This run uses the ASAP7 PDK with modified .lib files. The gates' delay, capacitance and power values were changed, so the results differ from those of the original ASAP7. The other PDK files (.lef, .gds, wire RC) are unchanged.

--- src/rtl/obuf_arb_pkg.sv ---
// Shared types for the obuf read-port arbiter: FSM states, requester
// owner encoding and the credit counter width helper.
package obuf_arb_pkg;

  typedef enum logic [1:0] {
    IDLE,
    BURST,
    DRAIN
  } arb_state_t;

  typedef enum logic {
    OWN_ST = 1'b0,
    OWN_PU = 1'b1
  } owner_t;

  // Counter must hold 0..credits inclusive
  function automatic int unsigned credit_w(input int unsigned credits);
    return $clog2(credits + 1);
  endfunction

endpackage

--- src/rtl/obuf_credit_cnt.sv ---
// Per-requester downstream credit counter. Starts full, decrements on each
// issued read, increments on a credit return, saturates at CREDITS.
module obuf_credit_cnt
  import obuf_arb_pkg::*;
#(
  parameter int unsigned CREDITS = 4,
  parameter int unsigned CW      = credit_w(CREDITS)
) (
  input  logic          clk,
  input  logic          reset,
  input  logic          dec,
  input  logic          inc,
  output logic [CW-1:0] count,
  output logic          has_credit
);

  localparam logic [CW-1:0] FULL = CW'(CREDITS);

  // Credit bookkeeping; simultaneous dec/inc cancel, returns at FULL are dropped
  always_ff @(posedge clk) begin
    if (reset) begin
      count <= FULL;
    end else if (dec && !inc) begin
      count <= count - CW'(1);
    end else if (inc && !dec && (count != FULL)) begin
      count <= count + CW'(1);
    end
  end

  assign has_credit = (count != '0);

endmodule

--- src/rtl/obuf_rd_arbiter.sv ---
// Arbitrates the obuf memory-side read port between the store DMA (st) and
// the post-processing unit (pu). Whole bursts are granted round-robin, one
// read is issued per cycle subject to per-requester credits, and read data
// is steered back to the owner one cycle after issue.
// Optional: define OBUF_RD_ARB_PERF_EN to add saturating stall counters.
module obuf_rd_arbiter
  import obuf_arb_pkg::*;
#(
  parameter int unsigned MEM_ADDR_WIDTH = 12,
  parameter int unsigned MEM_DATA_WIDTH = 64,
  parameter int unsigned LEN_W          = 8,
  parameter int unsigned CREDITS        = 4
) (
  input  logic                      clk,
  input  logic                      reset,
  input  logic                      st_req,
  input  logic [MEM_ADDR_WIDTH-1:0] st_addr,
  input  logic [LEN_W-1:0]          st_len,
  output logic                      st_grant,
  output logic                      st_rvalid,
  output logic [MEM_DATA_WIDTH-1:0] st_rdata,
  output logic                      st_done,
  input  logic                      st_credit_ret,
  input  logic                      pu_req,
  input  logic [MEM_ADDR_WIDTH-1:0] pu_addr,
  input  logic [LEN_W-1:0]          pu_len,
  output logic                      pu_grant,
  output logic                      pu_rvalid,
  output logic [MEM_DATA_WIDTH-1:0] pu_rdata,
  output logic                      pu_done,
  input  logic                      pu_credit_ret,
  output logic                      mem_read_req,
  output logic [MEM_ADDR_WIDTH-1:0] mem_read_addr,
  input  logic [MEM_DATA_WIDTH-1:0] mem_read_data
`ifdef OBUF_RD_ARB_PERF_EN
  ,
  output logic [31:0]               perf_st_stall,
  output logic [31:0]               perf_pu_stall
`endif
);

  localparam int unsigned CW = credit_w(CREDITS);

  arb_state_t                state_q;
  owner_t                    owner_q;
  owner_t                    last_q;
  owner_t                    rd_owner_q;
  logic                      rd_strobe_q;
  logic [MEM_ADDR_WIDTH-1:0] cur_addr_q;
  logic [LEN_W-1:0]          beats_q;

  logic          st_ok, pu_ok, can_grant, own_credit, issue;
  logic          st_issue, pu_issue, st_has, pu_has;
  logic [CW-1:0] st_cnt, pu_cnt;

  obuf_credit_cnt #(.CREDITS(CREDITS), .CW(CW)) u_st_credit (
    .clk        (clk),
    .reset      (reset),
    .dec        (st_issue),
    .inc        (st_credit_ret),
    .count      (st_cnt),
    .has_credit (st_has)
  );

  obuf_credit_cnt #(.CREDITS(CREDITS), .CW(CW)) u_pu_credit (
    .clk        (clk),
    .reset      (reset),
    .dec        (pu_issue),
    .inc        (pu_credit_ret),
    .count      (pu_cnt),
    .has_credit (pu_has)
  );

  // Arbitration, issue gating and return-path steering
  always_comb begin
    st_ok      = st_req && (st_len != '0);
    pu_ok      = pu_req && (pu_len != '0);
    // DRAIN accepts a new grant so bursts issue back-to-back
    can_grant  = !reset && ((state_q == IDLE) || (state_q == DRAIN));
    st_grant   = can_grant && st_ok && (!pu_ok || (last_q == OWN_PU));
    pu_grant   = can_grant && pu_ok && (!st_ok || (last_q == OWN_ST));
    own_credit = (owner_q == OWN_ST) ? st_has : pu_has;
    issue      = !reset && (state_q == BURST) && own_credit;
    st_issue   = issue && (owner_q == OWN_ST);
    pu_issue   = issue && (owner_q == OWN_PU);

    mem_read_req  = issue;
    mem_read_addr = issue ? cur_addr_q : '0;

    st_rvalid = rd_strobe_q && (rd_owner_q == OWN_ST);
    pu_rvalid = rd_strobe_q && (rd_owner_q == OWN_PU);
    st_rdata  = st_rvalid ? mem_read_data : '0;
    pu_rdata  = pu_rvalid ? mem_read_data : '0;
    // DRAIN is exactly the cycle the final beat returns
    st_done   = (state_q == DRAIN) && (owner_q == OWN_ST);
    pu_done   = (state_q == DRAIN) && (owner_q == OWN_PU);
  end

  // Burst FSM plus the one-cycle delayed issue strobe / owner tag
  always_ff @(posedge clk) begin
    if (reset) begin
      state_q     <= IDLE;
      owner_q     <= OWN_ST;
      last_q      <= OWN_PU;
      rd_owner_q  <= OWN_ST;
      rd_strobe_q <= 1'b0;
      cur_addr_q  <= '0;
      beats_q     <= '0;
    end else begin
      rd_strobe_q <= issue;
      rd_owner_q  <= owner_q;
      case (state_q)
        IDLE, DRAIN: begin
          if (st_grant) begin
            owner_q    <= OWN_ST;
            last_q     <= OWN_ST;
            cur_addr_q <= st_addr;
            beats_q    <= st_len;
            state_q    <= BURST;
          end else if (pu_grant) begin
            owner_q    <= OWN_PU;
            last_q     <= OWN_PU;
            cur_addr_q <= pu_addr;
            beats_q    <= pu_len;
            state_q    <= BURST;
          end else begin
            state_q    <= IDLE;
          end
        end
        BURST: begin
          if (issue) begin
            cur_addr_q <= cur_addr_q + MEM_ADDR_WIDTH'(1);
            beats_q    <= beats_q - LEN_W'(1);
            if (beats_q == LEN_W'(1)) begin
              state_q <= DRAIN;
            end
          end
        end
        default: state_q <= IDLE;
      endcase
    end
  end

  // Credit counters must never exceed their configured depth
  always_ff @(posedge clk) begin
    if (!reset) begin
      assert ((st_cnt <= CW'(CREDITS)) && (pu_cnt <= CW'(CREDITS)));
    end
  end

`ifdef OBUF_RD_ARB_PERF_EN
  logic st_stall, pu_stall;
  assign st_stall = !reset && (state_q == BURST) && (owner_q == OWN_ST) && !st_has;
  assign pu_stall = !reset && (state_q == BURST) && (owner_q == OWN_PU) && !pu_has;

  // Saturating zero-credit stall counters per requester
  always_ff @(posedge clk) begin
    if (reset) begin
      perf_st_stall <= '0;
      perf_pu_stall <= '0;
    end else begin
      if (st_stall && (perf_st_stall != '1)) perf_st_stall <= perf_st_stall + 32'd1;
      if (pu_stall && (perf_pu_stall != '1)) perf_pu_stall <= perf_pu_stall + 32'd1;
    end
  end
`endif

endmodule

--- config.mk ---
export PLATFORM = asap7
export DESIGN_NAME = obuf_rd_arbiter
export DESIGN_NICKNAME = d
export VERILOG_FILES = /design/src/rtl/obuf_arb_pkg.sv /design/src/rtl/obuf_credit_cnt.sv /design/src/rtl/obuf_rd_arbiter.sv
export SDC_FILE = /design/constraint.sdc
export NUM_CORES = 1
export LEC_CHECK = 0
export BC_NLDM_LIB_FILES = /design/modified/asap7sc7p5t_AO_RVT_FF_nldm_211120.lib /design/modified/asap7sc7p5t_INVBUF_RVT_FF_nldm_220122.lib /design/modified/asap7sc7p5t_OA_RVT_FF_nldm_211120.lib /design/modified/asap7sc7p5t_SIMPLE_RVT_FF_nldm_211120.lib /design/modified/asap7sc7p5t_SEQ_RVT_FF_nldm_220123.lib
export BUFFER_PORTS_ARGS = -buffer_cell BUFx2_ASAP7_75t_R
export CAP_MARGIN = 10
export CORE_ASPECT_RATIO = 0.8
export CORE_MARGIN = 1
export CORE_UTILIZATION = 34
export CORNER = BC
export DETAILED_ROUTE_END_ITERATION = 10
export PLACE_DENSITY = 0.65
export SYNTH_ARGS = -nofsm -noshare
export SYNTH_HDL_FRONTEND = slang
export SYNTH_HIERARCHICAL = 1
export SYNTH_MINIMUM_KEEP_SIZE = 0
export SYNTH_SLANG_ARGS = --single-unit
--- constraint.sdc ---
# times in ps, capacitances in fF
create_clock -name clk -period 260 [get_ports clk]
set_input_delay 52 -clock clk [delete_from_list [all_inputs] [get_ports clk]]
set_output_delay 52 -clock clk [all_outputs]
set_load 1 [all_outputs]
--- asap7_excerpts/config.mk ---
# Excerpt of asap7/config.mk
# A value set with ?= is a default, which the design's own settings replace.
export DONT_USE_CELLS          = *x1p*_ASAP7* *xp*_ASAP7*
export DONT_USE_CELLS          += SDF* ICG*
export IO_PLACER_H             ?= M4
export IO_PLACER_V             ?= M5
export MIN_ROUTING_LAYER       ?= M2
export MIN_CLK_ROUTING_LAYER   ?= M4
export MAX_ROUTING_LAYER       ?= M7
--- asap7_excerpts/tech.lef ---
# Excerpt of asap7/lef/asap7_tech_1x_201209.lef
LAYER M2
  TYPE ROUTING ;
  DIRECTION HORIZONTAL ;
  WIDTH 0.018 ;
  PITCH 0.045 0.036 ;
END M2
LAYER M3
  TYPE ROUTING ;
  DIRECTION VERTICAL ;
  PITCH 0.036 ;
  WIDTH 0.018 ;
END M3
LAYER M4
  TYPE ROUTING ;
  DIRECTION HORIZONTAL ;
  PITCH 0.048 ;
  WIDTH 0.024 ;
END M4
LAYER M5
  TYPE ROUTING ;
  DIRECTION VERTICAL ;
  PITCH 0.048 ;
  WIDTH 0.024 ;
END M5
LAYER M6
  TYPE ROUTING ;
  DIRECTION HORIZONTAL ;
  PITCH 0.064 ;
  WIDTH 0.032 ;
END M6
LAYER M7
  TYPE ROUTING ;
  DIRECTION VERTICAL ;
  PITCH 0.064 ;
  WIDTH 0.032 ;
  TYPE ROUTING ;
  DIRECTION VERTICAL ;
END M7
# Excerpt of asap7/lef/asap7sc7p5t_28_R_1x_220121a.lef
SITE asap7sc7p5t
  CLASS CORE ;
  SIZE 0.054 BY 0.270 ;
END asap7sc7p5t
--- asap7_excerpts/setRC.tcl ---
# Excerpt of asap7/setRC.tcl
# kohm/um and fF/um, for estimates until the routed wires are extracted.
set_layer_rc -layer M2 -resistance 4.62311E-02 -capacitance 1.84542E-01
set_layer_rc -layer M3 -resistance 3.63251E-02 -capacitance 1.53955E-01
set_layer_rc -layer M4 -resistance 2.03083E-02 -capacitance 1.89434E-01
set_layer_rc -layer M5 -resistance 1.93005E-02 -capacitance 1.71593E-01
set_layer_rc -layer M6 -resistance 1.18619E-02 -capacitance 1.76146E-01
set_layer_rc -layer M7 -resistance 1.25311E-02 -capacitance 1.47030E-01
set_wire_rc -signal -resistance 3.23151E-02 -capacitance 1.73323E-01
set_wire_rc -clock -resistance 5.13971E-02 -capacitance 1.44549E-01
--- asap7_excerpts/modified/cells.lib ---
/* modified .lib: these are not the original PDK's values */
/* Excerpt of the modified library that the flow read. Cells: for some kinds of gate, the type with
   the most total area after synthesis. It also covers part of the worst setup path after layout.
   Delay tables are given for some arcs of that path, cut to the rows and columns near its slews and
   loads. The other tables are samples, cut to their first index points. All files have the units
   and conditions of the first. Other cells, attributes and tables are omitted. */
/* /design/modified/asap7sc7p5t_AO_RVT_FF_nldm_211120.lib (modified) */
library (asap7sc7p5t_AO_RVT_FF_nldm_211120) {
  delay_model : table_lookup;
  capacitive_load_unit (1,ff);
  leakage_power_unit : "1pW";
  time_unit : "1ps";
  voltage_unit : "1V";
  nom_voltage : 0.77;
  lu_table_template (delay_template_7x7_x1) {
    variable_1 : input_net_transition;
    variable_2 : total_output_net_capacitance;
  }
  cell (AO221x1_ASAP7_75t_R) {
    area : 0.1458;
    leakage_power () {
      value : 59.7783;
    }
    pin (Y) {
      direction : output;
      function : "(A1 * A2) + (B1 * B2) + (C)";
      max_capacitance : 46.08;
      timing () {
        related_pin : "A1";
        timing_sense : positive_unate;
        timing_type : combinational;
        cell_rise (delay_template_7x7_x1) {
          index_1 ("5, 10");
          index_2 ("0.72, 1.44, 2.88");
          values ( \
            "20.0944, 22.6731, 27.1046", \
            "21.4454, 24.0276, 28.4722" \
          );
        }
      }
    }
    pin (A1) {
      direction : input;
      capacitance : 0.639766;
      rise_capacitance : 0.630594;
      fall_capacitance : 0.639766;
    }
    pin (A2) {
      direction : input;
      capacitance : 0.598059;
      rise_capacitance : 0.594589;
      fall_capacitance : 0.598059;
    }
    pin (B1) {
      direction : input;
      capacitance : 0.695931;
      rise_capacitance : 0.695914;
      fall_capacitance : 0.695931;
    }
    pin (B2) {
      direction : input;
      capacitance : 0.655855;
      rise_capacitance : 0.655855;
      fall_capacitance : 0.649663;
    }
    pin (C) {
      direction : input;
      capacitance : 0.651983;
      rise_capacitance : 0.642559;
      fall_capacitance : 0.651983;
    }
  }
}
/* /design/modified/asap7sc7p5t_INVBUF_RVT_FF_nldm_220122.lib (modified) */
library (asap7sc7p5t_INVBUF_RVT_FF_nldm_211120) {
  lu_table_template (delay_template_7x7_x1) {
    variable_1 : input_net_transition;
    variable_2 : total_output_net_capacitance;
  }
  power_lut_template (power_template_7x7_x1) {
    variable_1 : input_transition_time;
    variable_2 : total_output_net_capacitance;
  }
  cell (BUFx2_ASAP7_75t_R) {
    area : 0.0729;
    leakage_power () {
      value : 89.588;
    }
    pin (Y) {
      direction : output;
      function : "A";
      max_capacitance : 92.16;
      timing () {
        related_pin : "A";
        timing_sense : positive_unate;
        timing_type : combinational;
        cell_rise (delay_template_7x7_x1) {
          index_1 ("10, 20");
          index_2 ("1.44, 2.88");
          values ( \
            "14.0875, 16.3483", \
            "16.7655, 19.0122" \
          );
        }
      }
      internal_power () {
        related_pin : "A";
        rise_power (power_template_7x7_x1) {
          index_1 ("5, 10");
          index_2 ("1.44, 2.88, 5.76");
          values ( \
            "0.137437, 0.143709, 0.150366", \
            "0.133323, 0.138785, 0.145122" \
          );
        }
      }
    }
    pin (A) {
      direction : input;
      capacitance : 0.55396;
      rise_capacitance : 0.55396;
      fall_capacitance : 0.553638;
    }
  }
  cell (INVx1_ASAP7_75t_R) {
    area : 0.04374;
    leakage_power () {
      value : 31.9639;
    }
    pin (Y) {
      direction : output;
      function : "!A";
      max_capacitance : 46.08;
    }
    pin (A) {
      direction : input;
      capacitance : 0.690553;
      rise_capacitance : 0.690515;
      fall_capacitance : 0.690553;
    }
  }
  cell (INVx2_ASAP7_75t_R) {
    area : 0.05832;
    pin (Y) {
      direction : output;
      function : "!A";
      max_capacitance : 92.16;
      timing () {
        related_pin : "A";
        timing_sense : negative_unate;
        timing_type : combinational;
        cell_rise (delay_template_7x7_x1) {
          index_1 ("20, 40");
          index_2 ("1.44, 2.88");
          values ( \
            "12.9666, 17.6828", \
            "17.2355, 23.4732" \
          );
        }
      }
    }
    pin (A) {
      direction : input;
      capacitance : 1.33365;
      rise_capacitance : 1.33268;
      fall_capacitance : 1.33365;
    }
  }
}
/* /design/modified/asap7sc7p5t_OA_RVT_FF_nldm_211120.lib (modified) */
library (asap7sc7p5t_OA_RVT_FF_nldm_211120) {
  lu_table_template (delay_template_7x7_x1) {
    variable_1 : input_net_transition;
    variable_2 : total_output_net_capacitance;
  }
  cell (OAI21x1_ASAP7_75t_R) {
    area : 0.11664;
    leakage_power () {
      value : 71.4282;
    }
    pin (Y) {
      direction : output;
      function : "(!A1 * !A2) + (!B)";
      max_capacitance : 46.08;
      timing () {
        related_pin : "A1";
        timing_sense : negative_unate;
        timing_type : combinational;
        cell_rise (delay_template_7x7_x1) {
          index_1 ("5, 10, 20");
          index_2 ("0.72, 1.44, 2.88");
          values ( \
            "7.6241, 9.54004, 13.247", \
            "9.12952, 11.0154, 14.7337", \
            "11.6419, 13.9745, 17.9575" \
          );
        }
      }
    }
    pin (A1) {
      direction : input;
      capacitance : 1.52423;
      rise_capacitance : 1.52423;
      fall_capacitance : 1.50665;
    }
    pin (A2) {
      direction : input;
      capacitance : 1.32707;
      rise_capacitance : 1.32546;
      fall_capacitance : 1.32707;
    }
    pin (B) {
      direction : input;
      capacitance : 1.69603;
      rise_capacitance : 1.69527;
      fall_capacitance : 1.69603;
    }
  }
}
/* /design/modified/asap7sc7p5t_SIMPLE_RVT_FF_nldm_211120.lib (modified) */
library (asap7sc7p5t_SIMPLE_RVT_FF_nldm_250407) {
  lu_table_template (delay_template_7x7) {
    variable_1 : input_net_transition;
    variable_2 : total_output_net_capacitance;
  }
  power_lut_template (power_template_7x7) {
    variable_1 : input_transition_time;
    variable_2 : total_output_net_capacitance;
  }
  cell (AND3x1_ASAP7_75t_R) {
    area : 0.08748;
    cell_leakage_power : 41.2687;
    leakage_power () {
      value : 41.2687;
    }
    pin (Y) {
      direction : output;
      function : "(A * B * C)";
      max_capacitance : 46.08;
      timing () {
        related_pin : "A";
        timing_sense : positive_unate;
        timing_type : combinational;
        cell_rise (delay_template_7x7) {
          index_1 ("40, 80, 160");
          index_2 ("0.72, 1.44, 2.88");
          values ( \
            "26.2836, 29.2568, 34.4231", \
            "31.7466, 34.7504, 39.8622", \
            "39.3951, 42.5845, 47.7981" \
          );
        }
      }
      internal_power () {
        related_pin : "C";
        rise_power (power_template_7x7) {
          index_1 ("5, 10, 20");
          index_2 ("0.72, 1.44, 2.88");
          values ( \
            "0.228139, 0.234334, 0.24181", \
            "0.221412, 0.22754, 0.23504", \
            "0.21517, 0.21918, 0.22586" \
          );
        }
      }
    }
    pin (A) {
      direction : input;
      capacitance : 0.823186;
      rise_capacitance : 0.822052;
      fall_capacitance : 0.823186;
    }
    pin (B) {
      direction : input;
      capacitance : 0.771683;
      rise_capacitance : 0.771683;
      fall_capacitance : 0.757608;
    }
    pin (C) {
      direction : input;
      capacitance : 0.813225;
      rise_capacitance : 0.813225;
      fall_capacitance : 0.798182;
    }
  }
  cell (NAND2x1_ASAP7_75t_R) {
    area : 0.08748;
    cell_leakage_power : 57.688;
    leakage_power () {
      value : 57.688;
    }
    pin (Y) {
      direction : output;
      function : "(!A) + (!B)";
      max_capacitance : 46.08;
      timing () {
        related_pin : "A";
        timing_sense : negative_unate;
        timing_type : combinational;
        cell_rise (delay_template_7x7) {
          index_1 ("5, 10, 20");
          index_2 ("0.72, 1.44, 2.88");
          values ( \
            "7.52229, 9.46448, 13.2398", \
            "9.11216, 11.066, 14.867", \
            "11.9255, 14.2502, 18.2011" \
          );
        }
      }
    }
    pin (A) {
      direction : input;
      capacitance : 1.44583;
      rise_capacitance : 1.44583;
      fall_capacitance : 1.40072;
    }
    pin (B) {
      direction : input;
      capacitance : 1.44794;
      rise_capacitance : 1.44578;
      fall_capacitance : 1.44794;
    }
  }
  cell (NOR2x1_ASAP7_75t_R) {
    area : 0.08748;
    cell_leakage_power : 46.7904;
    leakage_power () {
      value : 46.7904;
    }
    pin (Y) {
      direction : output;
      function : "(!A * !B)";
      max_capacitance : 46.08;
      timing () {
        related_pin : "A";
        timing_sense : negative_unate;
        timing_type : combinational;
        cell_rise (delay_template_7x7) {
          index_1 ("5, 10");
          index_2 ("0.72, 1.44");
          values ( \
            "8.64918, 11.0573", \
            "10.2028, 12.6877" \
          );
        }
      }
    }
    pin (A) {
      direction : input;
      capacitance : 1.00228;
      rise_capacitance : 0.96853;
      fall_capacitance : 1.00228;
    }
    pin (B) {
      direction : input;
      capacitance : 1.01585;
      rise_capacitance : 1.01585;
      fall_capacitance : 1.01405;
    }
  }
  cell (OR4x1_ASAP7_75t_R) {
    area : 0.10206;
    cell_leakage_power : 32.0963;
    leakage_power () {
      value : 32.0963;
    }
    pin (Y) {
      direction : output;
      function : "(A) + (B) + (C) + (D)";
      max_capacitance : 46.08;
      timing () {
        related_pin : "A";
        timing_sense : positive_unate;
        timing_type : combinational;
        cell_rise (delay_template_7x7) {
          index_1 ("5, 10");
          index_2 ("0.72, 1.44");
          values ( \
            "11.1767, 13.4844", \
            "12.7737, 15.0841" \
          );
        }
      }
    }
    pin (A) {
      direction : input;
      capacitance : 0.808024;
      rise_capacitance : 0.808024;
      fall_capacitance : 0.806117;
    }
    pin (B) {
      direction : input;
      capacitance : 0.754783;
      rise_capacitance : 0.740637;
      fall_capacitance : 0.754783;
    }
    pin (C) {
      direction : input;
      capacitance : 0.753171;
      rise_capacitance : 0.737589;
      fall_capacitance : 0.753171;
    }
    pin (D) {
      direction : input;
      capacitance : 0.775445;
      rise_capacitance : 0.758504;
      fall_capacitance : 0.775445;
    }
  }
  cell (XNOR2x2_ASAP7_75t_R) {
    area : 0.16038;
    cell_leakage_power : 104.968;
    leakage_power () {
      value : 104.968;
    }
    pin (Y) {
      direction : output;
      function : "(A * B) + (!A * !B)";
      max_capacitance : 92.16;
      timing () {
        related_pin : "A";
        timing_sense : non_unate;
        timing_type : combinational;
        cell_rise (delay_template_7x7) {
          index_1 ("5, 10, 20");
          index_2 ("1.44, 2.88, 5.76");
          values ( \
            "33.5912, 37.2644, 43.8591", \
            "35.4629, 39.1449, 45.7329", \
            "38.7389, 42.4161, 49.0212" \
          );
        }
      }
    }
    pin (A) {
      direction : input;
      capacitance : 1.21211;
      rise_capacitance : 1.20493;
      fall_capacitance : 1.21211;
    }
    pin (B) {
      direction : input;
      capacitance : 1.13606;
      rise_capacitance : 1.13606;
      fall_capacitance : 1.0284;
    }
  }
}
/* /design/modified/asap7sc7p5t_SEQ_RVT_FF_nldm_220123.lib (modified) */
library (asap7sc7p5t_SEQ_RVT_FF_nldm_220123) {
  lu_table_template (delay_template_7x7) {
    variable_1 : input_net_transition;
    variable_2 : total_output_net_capacitance;
  }
  power_lut_template (passive_power_template_7x1) {
    variable_1 : input_transition_time;
  }
  cell (DFFHQNx1_ASAP7_75t_R) {
    area : 0.2916;
    leakage_power () {
      value : 72.335;
    }
    pin (QN) {
      direction : output;
      function : "IQN";
      max_capacitance : 46.08;
      timing () {
        related_pin : "CLK";
        timing_sense : non_unate;
        timing_type : rising_edge;
        cell_fall (delay_template_7x7) {
          index_1 ("10, 20");
          index_2 ("1.44, 2.88, 5.76");
          values ( \
            "43.661, 50.4211, 60.7862", \
            "46.8387, 53.5917, 63.9602" \
          );
        }
      }
    }
    pin (CLK) {
      direction : input;
      capacitance : 0.647292;
      rise_capacitance : 0.641637;
      fall_capacitance : 0.647292;
      internal_power () {
        when : "(!D * !QN)";
        fall_power (passive_power_template_7x1) {
          index_1 ("5, 10, 20");
          values ( \
            "0.58395, 0.579237, 0.575042" \
          );
        }
      }
    }
    pin (D) {
      direction : input;
      capacitance : 0.770474;
      rise_capacitance : 0.770474;
      fall_capacitance : 0.767877;
    }
    ff (IQN,IQNN) {
      clocked_on : "CLK";
      next_state : "!D";
    }
  }
}
# results with the modified .lib
# == The excerpt's cells in the synthesized netlist ==
# synth_cell_usage
cell,count,total_area_um2
DFFHQNx1,32,9.331
AND3x1,90,7.873
BUFx2,43,3.135
AO221x1,14,2.041
OAI21x1,14,1.633
INVx1,35,1.531
OR4x1,13,1.327
NOR2x1,10,0.875
XNOR2x2,5,0.802
NAND2x1,6,0.525
INVx2,1,0.058
other types (31),208,22.424
total,471,51.555

# == Slew, load and delay along the final worst setup path ==
# Extracted parasitics: loads include the wires, and delays are computed at the effective capacitance, not at the whole load.
# layout_path_start
kind,register -> output
launch_clk_at_ps,40.0
# layout_path_arcs
cell,arc,edges,wire_delay_in_ps,in_slew_ps,fanout,load_fF,arc_delay_ps
DFFHQNx1,CLK to QN,rise to fall,0.0,17.0,2,2.12,49.0
INVx2,A to Y,fall to rise,0.2,24.9,1,0.93,12.2
BUFx8,A to Y,rise to rise,0.1,13.9,65,62.05,27.0
AND3x1,A to Y,rise to rise,39.0,128.9,1,0.86,37.0
BUFx2,A to Y,rise to rise,0.1,13.4,1,1.32,14.8
# layout_path_end
t_arrival_ps,219.4
t_required_ps,208.0
path_slack_ps,-11.4

# results with the modified .lib
==> flow_metrics.py <==
metrics = {
    "die": {
        "core_area_um2": 148,
        "die_h_um": 13.0,
        "die_x_um": 15.8,
        "ios": 257,
        "die_area_um2": 205,
        "fp-row-count": 40,
        "start_util": 0.347,
    },
    "power_and_ir_drop": {
        "comb_power_share": 0.556,
        "pwr-share-seq": 0.285,
        "clkPwrFrac": 0.159,
        "powerDensity_nw_per_um2": 10700,
        "totalPowerFinal_uw": 791,
        "cellLeakagePower_nw": 42.0,
        "intPower_uw": 412,
        "vdd_drop_max_mv": 3.25,
        "p_switching_uw": 379,
        "switching_share": 0.479,
    },
    "final_layout": {
        "mostFrequentLayoutCells": "BUFx2, AND3x1, AND2x2, BUFx3, INVx1",
        "fillCellCount": 770,
        "drive_gt1_frac": 0.614,
        "fin_util": 0.500,
        "layout.nets": 834,
        "diodes": 0,
        "mostFrequentLayoutCell": "BUFx2",
        "area_delta_synth_final_pct": 44.0,
    },
    "min_path": {
        "hold_start": "reset",
        "hold_path.class": "input port to flop",
    },
    "setup_path": {
        "critical_path.cell_chain": "INVx2, BUFx8, AND3x1, BUFx2",
        "critPathKind": "flop to output pin",
        "r2r_start": "u_st_credit/count[1]$_SDFFE_PP0P_",
        "start_kind": "flop",
        "slowest_delay_ps": 49,
        "startpoint": "rd_strobe_q$_SDFF_PP0_",
        "worstPathMaxFanout": 65,
        "crit_path_end_kind": "output pin",
        "crit_slowest_cell": "DFFHQNx1",
        "worst_ep_required_time_ps": 208,
        "worstPathArrival_ps": 219,
    },
    "routing": {
        "drc": 0,
        "wl_per_cell_um": 2.17,
        "drt_wl_total_um": 1750,
        "ant_nets": 0,
        "drtIter0Drc": 150,
        "vias": 5718,
        "first_pass_iters": 4,
        "viasPerCell": 7.10,
    },
    "clock_network": {
        "numCtsBuffers": 5,
        "cts_tree": "built",
        "max-clock-path-buffers": 2,
        "root_buffer": "BUFx4",
        "clk_latency_ps": 42,
        "clk_pin_slew_ps": 17,
        "cts.sinks": 32,
        "cts_hold_buf": 0,
        "htreeDepth": 2,
    },
    "timing": {
        "report.final.hold_viol_count": 0,
        "layout_min_cycle_time_ps": 271,
        "finalCritPeriodShare": 1.04,
        "fin_skew_ps": 3.03,
        "layout_setup_ws_ps": -11.4,
        "rsz0062_at_grt": "true",
        "timing.fmax_mhz": 3680,
        "timing.final.max_slew_violations": 0,
        "slew_headroom": 0.595,
        "tightest_slew_ps": 130,
        "setup_viol": 41,
    },
    "synth": {
        "synth.yosys.warnings": 34,
        "syn_area_um2": 51.5,
        "synth_fp_nets": 579,
        "syn-instance-count": 469,
        "syn_area_per_cell_um2": 0.110,
    },
    "place": {
        "place_hpwl_um": 1440,
        "place.gp.congestion": 0.619,
        "io_buffers": 256,
    },
    "run_status": {
        "violations": "negative setup slack",
        "status": "finished, violations left",
    },
    "grt": {
        "grt_pass1_vias": 5180,
        "track_usage": 0.0988,
        "grt_pass1_wl_um": 2650,
        "grt_start_max_net_pins": 66,
        "grt-ovfl-total": 0,
    },
    "flow_run": {
        "max_cap_viol_count": 0,
    },
}
routing by layer:
metal / vias to the layer above / part of all wire / routed length (µm) / GRT usage
M6: 0 / 0 / 0 / 0
M4: 121 / 0.16 / 281 / 0.0449
M3: 520 / 0.42 / 734 / 0.176
M5: 0 / 0.053 / 92 / 0.0341
M1: 2199 / - / - / -
M2: 2878 / 0.37 / 641 / 0.230
M7: - / 0 / 0 / 0
through the flow:
stage | hold slack [ps] | setup slack [ps] | area (µm²) | cells | TNS (ps)
2_1_floorplan | 43.0 | -1.40 | 51.6 | 469 | -1.40
3_3_place_gp | 45.0 | 14.5 | 71.9 | 790 | 0
3_5_place_dp | 44.9 | 12.9 | 71.9 | 790 | 0
4_1_cts | 30.1 | -10.4 | 73.8 | 804 | -125
5_1_grt | 29.2 | -17.5 | 74.1 | 805 | -194
6_report | 30.9 | -11.4 | 74.1 | 805 | -299
power by group through the flow:
| stage | registers [mW] | logic, mW | clock network (mW) |
|---|---|---|---|
| after floorplan | 0.225 | 0.324 | 0 |
| after global placement | 0.230 | 0.419 | 0 |
| after detailed placement | 0.230 | 0.422 | 0 |
| after CTS | 0.225 | 0.434 | 0.127 |
| after global routing | 0.227 | 0.458 | 0.133 |
| final | 0.225 | 0.440 | 0.126 |
worst max-delay path: cells and delay by family, from the launching register on:
family                 cells  cell delay (ps)
buffers and inverters      3               54
flip-flops                 1               49
AND/OR/NAND/NOR            1               37
registers in the layout, indices dropped and copies added (netlist names):
name / flops
rd_strobe_q: 1
last_q: 1
rd_owner_q: 1
state_q: 2
u_pu_credit/count: 3
cur_addr_q: 12
owner_q: 1
u_st_credit/count: 3
beats_q: 8
worst paths after layout:
check | to | slack (ps) | depth (start not counted)
setup / recovery | st_rdata[10] | -11 | 4
hold / removal | rd_owner_q$_SDFF_PP0_ | 31 | 2
setup reg to reg | beats_q[3]$_SDFFE_PP0P_ | 14 | 10
hold reg to reg | last_q$_SDFFE_PP1P_ | 46 | 1
what timing repair did:
| item | 4_1_cts | 5_1_grt |
|---|---|---|
| gates resized for setup | 12 | 13 |
| pin swaps | 1 | 10 |
| setup endpoints to repair | 13 | 63 |
| setup buffers | 6 | 2 |
layout make-up:
cell class                 count  area, µm²  area share
timing repair buffer         302       23.4       0.316
clock buffer                   6      0.744      0.0100
clock inverter                 2      0.146     0.00197
tap                           80       2.33      0.0315
inverter                      40       2.14      0.0289
multi-input combinational    343       36.0       0.485
sequential                    32       9.36       0.126
Note: power is estimated with default switching activity, not from simulation.
